$ cat src/rtl/mdu_pkg.sv
// mdu_pkg: shared types and constants for the iterative multiply/divide unit.
//   md_op_t     : 3-bit command encodings presented on muldiv_unit.op
//   mdu_state_t : sequencer states (IDLE, RUN, FIX, DONE)
//   MDU_STEPS   : radix-2 iterations per mult/div
//   MDU_DIVZ_Q  : quotient returned on divide by zero
package mdu_pkg;

  typedef enum logic [2:0] {
    MD_MULT  = 3'd0,
    MD_MULTU = 3'd1,
    MD_DIV   = 3'd2,
    MD_DIVU  = 3'd3,
    MD_MTHI  = 3'd4,
    MD_MTLO  = 3'd5
  } md_op_t;

  typedef enum logic [1:0] {
    IDLE = 2'd0,
    RUN  = 2'd1,
    FIX  = 2'd2,
    DONE = 2'd3
  } mdu_state_t;

  localparam int          MDU_STEPS  = 32;
  localparam logic [31:0] MDU_DIVZ_Q = 32'hFFFFFFFF;

  // True for the four ops that go through the multi-cycle sequencer.
  function automatic logic is_muldiv(input logic [2:0] op);
    return (op == MD_MULT) || (op == MD_MULTU) || (op == MD_DIV) || (op == MD_DIVU);
  endfunction

endpackage

$ cat src/rtl/muldiv_unit_div_step.sv
// div_step: one combinational restoring-division step.
//   rem_in  : partial remainder (always < divisor)
//   divisor : divisor magnitude
//   bit_in  : next dividend bit, MSB first
//   rem_out : updated partial remainder
//   q_bit   : quotient bit produced by this step
module div_step (
  input  logic [31:0] rem_in,
  input  logic [31:0] divisor,
  input  logic        bit_in,
  output logic [31:0] rem_out,
  output logic        q_bit
);

  // 33 bits so the trial compare never loses the carry out of rem_in.
  logic [32:0] shifted;

  assign shifted = {rem_in, bit_in};
  assign q_bit   = (shifted >= {1'b0, divisor});
  // When q_bit is set the true difference is < divisor, so 32 bits suffice.
  assign rem_out = q_bit ? (shifted[31:0] - divisor) : shifted[31:0];

endmodule

$ cat src/rtl/muldiv_unit.sv
// muldiv_unit: iterative multiply/divide unit owning the HI/LO registers.
//   clk, reset : rising-edge clock, synchronous active-high reset
//   a, b       : rs/rt operands (dividend/multiplicand, divisor/multiplier)
//   op         : md_op_t command, start : command valid (sampled in IDLE)
//   busy       : operation in progress, done : one-cycle result pulse
//   hi, lo     : architectural HI/LO registers
// Build option: define MDU_FAST_MULT_EN to compute MULT/MULTU with a
// single-cycle multiplier (IDLE -> FIX); divide stays iterative.
module muldiv_unit
  import mdu_pkg::*;
(
  input  logic        clk,
  input  logic        reset,
  input  logic [31:0] a,
  input  logic [31:0] b,
  input  logic [2:0]  op,
  input  logic        start,
  output logic        busy,
  output logic        done,
  output logic [31:0] hi,
  output logic [31:0] lo
);

  function automatic logic [31:0] mag32(input logic signed [31:0] v);
    return v[31] ? (~v + 32'sd1) : v;
  endfunction

  function automatic logic [31:0] neg32(input logic [31:0] v);
    return ~v + 32'd1;
  endfunction

  function automatic logic [63:0] neg64(input logic [63:0] v);
    return ~v + 64'd1;
  endfunction

  mdu_state_t  state;
  logic [4:0]  count;

  // Command captured at accept
  md_op_t      op_p0;
  logic        neg_q_p0, neg_r_p0, divz_p0;
  logic [31:0] ma_p0, mb_p0, a_p0;
  logic [31:0] work_hi, work_lo;

  logic        accept, is_mul_in, is_signed_in, mul_p0;
  logic [31:0] ma_in, mb_in;
  logic [32:0] mul_sum;
  logic [31:0] rem_next;
  logic        q_bit;
  logic [63:0] prod_mag, prod_fix;
  logic [31:0] res_hi, res_lo;

  assign is_mul_in    = (op == MD_MULT) || (op == MD_MULTU);
  assign is_signed_in = (op == MD_MULT) || (op == MD_DIV);
  assign accept       = (state == IDLE) && start && is_muldiv(op);
  assign ma_in        = is_signed_in ? mag32(a) : a;
  assign mb_in        = is_signed_in ? mag32(b) : b;
  assign mul_p0       = (op_p0 == MD_MULT) || (op_p0 == MD_MULTU);

  // Multiply: {work_hi,work_lo} holds partial product over the shifting multiplier.
  assign mul_sum = {1'b0, work_hi} + (work_lo[0] ? {1'b0, ma_p0} : 33'd0);

  // Divide: work_hi is the partial remainder, work_lo shifts dividend out / quotient in.
  div_step u_div_step (
    .rem_in  (work_hi),
    .divisor (mb_p0),
    .bit_in  (work_lo[31]),
    .rem_out (rem_next),
    .q_bit   (q_bit)
  );

  always_comb begin
`ifdef MDU_FAST_MULT_EN
    prod_mag = mul_p0 ? ({32'd0, ma_p0} * {32'd0, mb_p0}) : {work_hi, work_lo};
`else
    prod_mag = {work_hi, work_lo};
`endif
    prod_fix = neg_q_p0 ? neg64(prod_mag) : prod_mag;
    res_hi   = prod_fix[63:32];
    res_lo   = prod_fix[31:0];
    if (!mul_p0) begin
      if (divz_p0) begin
        res_hi = a_p0;
        res_lo = MDU_DIVZ_Q;
      end else begin
        res_lo = neg_q_p0 ? neg32(work_lo) : work_lo;
        res_hi = neg_r_p0 ? neg32(work_hi) : work_hi;
      end
    end
  end

  // Control and architectural registers
  always_ff @(posedge clk) begin
    if (reset) begin
      state <= IDLE;
      count <= 5'd0;
      busy  <= 1'b0;
      done  <= 1'b0;
      hi    <= 32'd0;
      lo    <= 32'd0;
    end else begin
      case (state)
        IDLE: begin
          done <= 1'b0;
          if (accept) begin
            count <= 5'd0;
`ifdef MDU_FAST_MULT_EN
            if (is_mul_in) begin
              state <= FIX;
            end else begin
              busy  <= 1'b1;
              state <= RUN;
            end
`else
            busy  <= 1'b1;
            state <= RUN;
`endif
          end else if (start && (op == MD_MTHI)) begin
            hi <= a;
          end else if (start && (op == MD_MTLO)) begin
            lo <= a;
          end
        end
        RUN: begin
          count <= count + 5'd1;
          if (count == 5'(MDU_STEPS - 1)) state <= FIX;
        end
        FIX: begin
          hi    <= res_hi;
          lo    <= res_lo;
          busy  <= 1'b1;
          done  <= 1'b1;
          state <= DONE;
        end
        DONE: begin
          busy  <= 1'b0;
          done  <= 1'b0;
          state <= IDLE;
        end
        default: state <= IDLE;
      endcase
    end
  end

  // Datapath: operand capture at accept, one radix-2 step per RUN cycle
  always_ff @(posedge clk) begin
    if (accept) begin
      op_p0    <= md_op_t'(op);
      neg_q_p0 <= is_signed_in & (a[31] ^ b[31]);
      neg_r_p0 <= is_signed_in & a[31];
      divz_p0  <= (b == 32'd0);
      a_p0     <= a;
      ma_p0    <= ma_in;
      mb_p0    <= mb_in;
      work_hi  <= 32'd0;
      work_lo  <= is_mul_in ? mb_in : ma_in;
    end else if (state == RUN) begin
      if (mul_p0) begin
        work_hi <= mul_sum[32:1];
        work_lo <= {mul_sum[0], work_lo[31:1]};
      end else begin
        work_hi <= rem_next;
        work_lo <= {work_lo[30:0], q_bit};
      end
    end
  end

endmodule

$ cat config.mk
export PLATFORM = ihp-sg13g2
export DESIGN_NAME = muldiv_unit
export DESIGN_NICKNAME = d
export VERILOG_FILES = /design/src/rtl/mdu_pkg.sv /design/src/rtl/muldiv_unit_div_step.sv /design/src/rtl/muldiv_unit.sv
export SDC_FILE = /design/constraint.sdc
export NUM_CORES = 1
export LEC_CHECK = 0
export ABC_CLOCK_PERIOD_IN_PS = 5600
export BUFFER_PORTS_ARGS = -buffer_cell sg13g2_buf_2
export CAP_MARGIN = 20
export CORE_UTILIZATION = 65
export DETAILED_ROUTE_END_ITERATION = 7
export MAX_ROUTING_LAYER = Metal4
export PLACE_DENSITY = 0.88
export SYNTH_ARGS = -nofsm -noshare
export SYNTH_HDL_FRONTEND = slang
export SYNTH_SLANG_ARGS = --single-unit
$ cat constraint.sdc
create_clock -name clk -period 5.6 [get_ports clk]
set_clock_uncertainty 0.15 [all_clocks]
set_input_delay 0.28 -clock clk [delete_from_list [all_inputs] [get_ports clk]]
set_output_delay 0.28 -clock clk [all_outputs]
set_load 0.02 [all_outputs]
* Word-level counts from Yosys, hierarchy flattened *
Index checks and enable logic that the tools add are counted.

cells by class
  add/sub/neg operators = 8
  order comparisons = 1
  equal/unequal tests = 16
  mux-type cells = 33
  bitwise logic cells = 8
  reductions and logical operators = 24

operators with widths
  kind                     count
  $mux W32                 22
  $not A32 Y32             4
  $pmux W32 S2             2
  $add A32 B1 Y32 const B  2
  $add A32 B2 Y32 const B  2
  $add A64 B1 Y64 const B  1
  $mux W64                 1
  $not A64 Y64             1
  $add A32 B32 Y33         1
  $ge A33 B32 Y1           1
  $logic_not A32 Y1        1
  $sub A32 B32 Y32         1
  $pmux W5 S2              1
  $ne A2 B2 Y1 const B     4
  $pmux W2 S4              1
  $reduce_bool A2 Y1       4
  $eq A3 B1 Y1 const B     2
  $eq A3 B2 Y1 const B     2
  $eq A3 B3 Y1 const B     2
  $logic_not A3 Y1         2
  $reduce_and A2 Y1        3
  $add A5 B1 Y5 const B    1
  $eq A5 B5 Y1 const B     1
  $logic_or A1 B1 Y1       5
  16 further kinds         23

storage, ports and cells
  register bits = 239
  bits of input ports = 70

* Depth between registers and ports, before layout *
  depth after elaboration = 7
  depth in mapped cells = 22
  depth with buffers taken out = 15

* Modules after synthesis *
Synthesis repeated with hierarchy kept, for this count alone.

second synthesis, totals
  cells, all modules = 2810
  area total of the unflattened synthesis = 36590.7 um2

by module, submodules not included
  module       times used  cells an instance  area each (um2)  seq. area each (um2)
  muldiv_unit  1           2369               31857.0          11610.3
  div_step     1           441                4733.7           0.0

* Worst setup path before layout *
Ideal clock, no wire load.

  path kind = input to register
  start point = in b[1]
  end point = reg work_lo[30]
  arrival = 2.643 ns
  required time = 5.322 ns
  setup slack = 2.679 ns
  stages = 22
  path buffers = 7
  path through = buf_4 or4_1 buf_4 nor4_2 and4_1 buf_4 nand3b_1 buf_4 or4_1 buf_4 or3_1 buf_4 nor4_2 nand3b_1 or3_1 buf_4 nor3_2 nor2_1 xnor2_1 a21oi_2 nand4_1 o21ai_1

on the way
  longest elaborated chain between the ends = 6

ends and longest elaborated chain
  element               line                source
  start, declared       muldiv_unit.sv:15   input logic [31:0] b,
  $not A32 Y32          muldiv_unit.sv:25   return v[31] ? (~v + 32'sd1) : v;
  $add A32 B2 Y32       muldiv_unit.sv:25
  $mux W32              muldiv_unit.sv:25
  $mux W32              muldiv_unit.sv:57   assign mb_in = is_signed_in ? mag32(b) : b;
  $mux W32              muldiv_unit.sv:156  work_lo <= is_mul_in ? mb_in : ma_in;
  $mux W32              muldiv_unit.sv:147  if (accept) begin
  end signal, assigned  muldiv_unit.sv:156
  end signal, assigned  muldiv_unit.sv:160  work_lo <= {mul_sum[0], work_lo[31:1]};
  end signal, assigned  muldiv_unit.sv:163  work_lo <= {work_lo[30:0], q_bit};
  end, declared         muldiv_unit.sv:43   logic [31:0] work_hi, work_lo;

Every way passes these cells.
A chain may end at the register's enable or synchronous reset.

* Worst setup path after layout *
  start point = reg work_hi[0]
  end point = reg hi[31]

on the way
  longest elaborated chain between the ends = 6
  elaborated cells between the ends (all ways) = 9

ends and longest elaborated chain
  element                 line                source
  start, declared         muldiv_unit.sv:43
  start signal, assigned  muldiv_unit.sv:159  work_hi <= mul_sum[32:1];
  start signal, assigned  muldiv_unit.sv:162  work_hi <= rem_next;
  $not A32 Y32            muldiv_unit.sv:29   return ~v + 32'd1;
  $add A32 B1 Y32         muldiv_unit.sv:29
  $mux W32                muldiv_unit.sv:87   res_hi = neg_r_p0 ? neg32(work_hi) : work_hi;
  $mux W32                muldiv_unit.sv:82   if (divz_p0) begin
  $mux W32 *              muldiv_unit.sv:81   if (!mul_p0) begin
  $pmux W32 S2 *          muldiv_unit.sv:102  case (state)
  end signal, assigned    muldiv_unit.sv:129  hi <= res_hi;
  end, declared           muldiv_unit.sv:20   output logic [31:0] hi,

Mark *: on every way between the ends. The rest lies on a longest branch, timed or not.

==> impl_metrics.toml <==
[status]
status = "finished clean"

[grt]
grt_max_degree = 9
track_usage = 0.235
grt_antenna_before_repair = 0
grt_pass1_wl_mm = 144
grt_pass1_vias = 20129
grt_overflow = 0

[floorplan]
rows = 61
die_x_um = 269
die_h_um = 269
core_sq_mm = 0.0539
nWellTaps = 0
ios = 136
die-area_sq_mm = 0.0724
initial_utilization = 0.661

[clock_network]
cts_buffers = 39
cts_max_level = 3
cts.sinks = 237
postCtsHoldBufs = 0
worstSkewPairLatency_ns = 0.30
root_buffer = "buf_8"
cts_tree = "done"
clock_path_buffers = 3
postCtsSetupBuffers = 0
cts.reportedPaths.clkPinSlew_ns = 0.03
post_cts_resized = 0

[timing]
finalSetupTns_ns = 0
period_share = 0.665
fin_crit_ns = 3.72
drv_fanout = 0
tightest_slew_ns = 0.813
setup_violations = 0
maxSlewHeadroom = 0.676
hold_violations = 0
rsz0062_at_grt = "no"
max_freq_ghz = 0.269
drv_slew = 0

[min_path]
min_path_type = "input pin to register"
hold_depth = 3

[worst_setup_path]
r2r_cells = 16
crit_fanout = 7
required_ns = 5.61
cp.arrival_ns = 3.73
start_kind = "register"
criticalPathCategory = "register to register"
crit_path_end_kind = "register"

[cells_and_area]
post-route-util = 0.725
syn_to_final_growth_pct = 9.67
layout-drive-gt1-share = 0.0619
nets = 3173
antenna_cells = 0

[place]
gp_congestion = 0.736
dp.final_hpwl_mm = 78.5
port_buffers = 135

[drt]
ant_nets = 0
drc = 0
routed_wl_mm = 96.3
vias = 21600
vias_per_cell = 6.96
drt_first_pass_iters = 8
wl_per_cell_um = 31.0
drtIter0Drc = 2449

[power]
irDropWorstVdd_uv = 8340
leakagePower_nw = 1140
power_w = 0.00666
power_density_mw_per_mm2 = 170

[synthesis]
avgSynthCellArea_sq_um = 12.6
yosysWarnings = 1
synth_cell_type_count = 35
synth_area_sq_mm = 0.0356
ys_seq_area_frac = 0.326
syn_inst = 2820
ys.flop_type = "dfrbpq_1"
ys_seq_elements = 237

[flow_run]
cap_violations = 0
where the power goes:
part	total [W]	switching, W	internal (W)
Combinational	0.00225	0.00144	0.000808
Sequential	0.00292	0.000269	0.00265
Clock	0.00149	0.000532	0.000960
Total	0.00666	0.00224	0.00441
kinds of logic after synthesis:
group           count (synthesis)  synth area share
other cells                     1          0.000204
flops                         237             0.326
simple gates                 1038             0.243
xor+xnor                      224            0.0913
compound gates                797             0.221
buf+inv                       486             0.100
mux                            37            0.0188
layer usage:
metal	global-route usage	routed length, um
Metal5	-	0
Metal4	0.0468	14600
Metal3	0.257	40900
Metal2	0.395	40700
stage by stage:
step                      cells  setup slack [ns]  hold WS, ns  instance area (sq um)
after global routing       3104              1.65       0.0593                  39100
after detailed placement   3062              2.11        0.129                  37400
after global placement     3062              2.27        0.122                  37400
final                      3104              1.88       0.0788                  39100
after floorplan            3056              2.68        0.110                  37300
after CTS                  3104              2.09       0.0473                  39100
sequential cells by signal (all words and copies together), names as in the netlist:
name,flops
op_p0,2
count,5
hi,32
work_hi,32
neg_q_p0,1
lo,32
neg_r_p0,1
done,1
work_lo,32
divz_p0,1
mb_p0,32
a_p0,31
busy,1
ma_p0,32
state,2
synth_stat cells (3+ instances only):
cell type  count  share of area
nor2_2         3        0.00092
xor2_1        59          0.024
buf_2         29         0.0074
buf_1        317          0.065
and4_1         6         0.0024
or2_1         29         0.0074
nor4_1        24         0.0073
nor2_1       254          0.052
or4_1          7         0.0029
nand2b_1      43          0.011
or3_1         12         0.0043
nor2b_1       50          0.013
a22oi_1       59          0.018
nand2_1      384          0.078
nor4_2         6         0.0037
o21ai_1      374          0.095
nor3_2         3         0.0014
buf_4         22         0.0090
a221oi_1      79          0.032
nand3_1       75          0.019
nand4_1       22         0.0067
a21oi_1      260          0.066
xnor2_1      165          0.067
mux2_1        37          0.019
inv_1        116          0.018
nor3_1        53          0.013
nand3b_1      15         0.0053
and2_1        38         0.0097
a21o_1        24         0.0086
dfrbpq_1     237           0.33
and3_1        12         0.0043
area by class of cell:
| class | instances | area (sq um) |
|---|---|---|
| multi-input cells | 2096 | 20400 |
| fillers | 2576 | 14800 |
| flip-flops and latches | 237 | 11600 |
| repair buffers | 376 | 2970 |
| tie cells | 237 | 1720 |
| clock buffers | 42 | 1690 |
| inverters | 116 | 631 |
final timing paths:
kind                                  from        to  slack [ns]
worst max register to register  work_hi[0]    hi[31]        1.88
worst min register to register    a_p0[10]  a_p0[10]        0.14
worst max-delay path            work_hi[0]    hi[31]        1.88
worst min-delay path                 a[20]    hi[20]        0.08
cell usage in the layout (no fill, tap or decap), drive strengths merged:
master | Yosys | routed
and4 | 6 | 6
tiehi | 1 | 237
buf | 370 | 418
or3 | 12 | 12
a221oi | 79 | 79
nor4 | 30 | 30
nand2b | 43 | 43
inv | 116 | 116
nor2 | 257 | 257
nand2 | 386 | 386
nor3 | 56 | 56
and3 | 12 | 12
nand3b | 15 | 15
a22oi | 59 | 59
xnor2 | 165 | 165
o21ai | 374 | 374
nor2b | 50 | 50
or4 | 7 | 7
nand3 | 75 | 75
a21oi | 261 | 261
a21o | 24 | 24
and2 | 38 | 38
xor2 | 59 | 59
dfrbpq | 237 | 237
or2 | 29 | 29
nand4 | 22 | 22
mux2 | 37 | 37
critical path, stage by stage (launching register included):
cell and delay [ns]:
dfrbpq_1 0.24, buf_1 0.20, or3_1 0.25, nand3b_1 0.32
nand3b_1 0.34, nor2_2 0.17, nand3_1 0.33, or4_1 0.31
nand3b_1 0.23, nor3_1 0.24, nand2_1 0.21, nand2_1 0.09
xnor2_1 0.10, o21ai_1 0.08, o21ai_1 0.09, nand3_1 0.14
o21ai_1 0.08
Power figures use the tool's default switching activity.
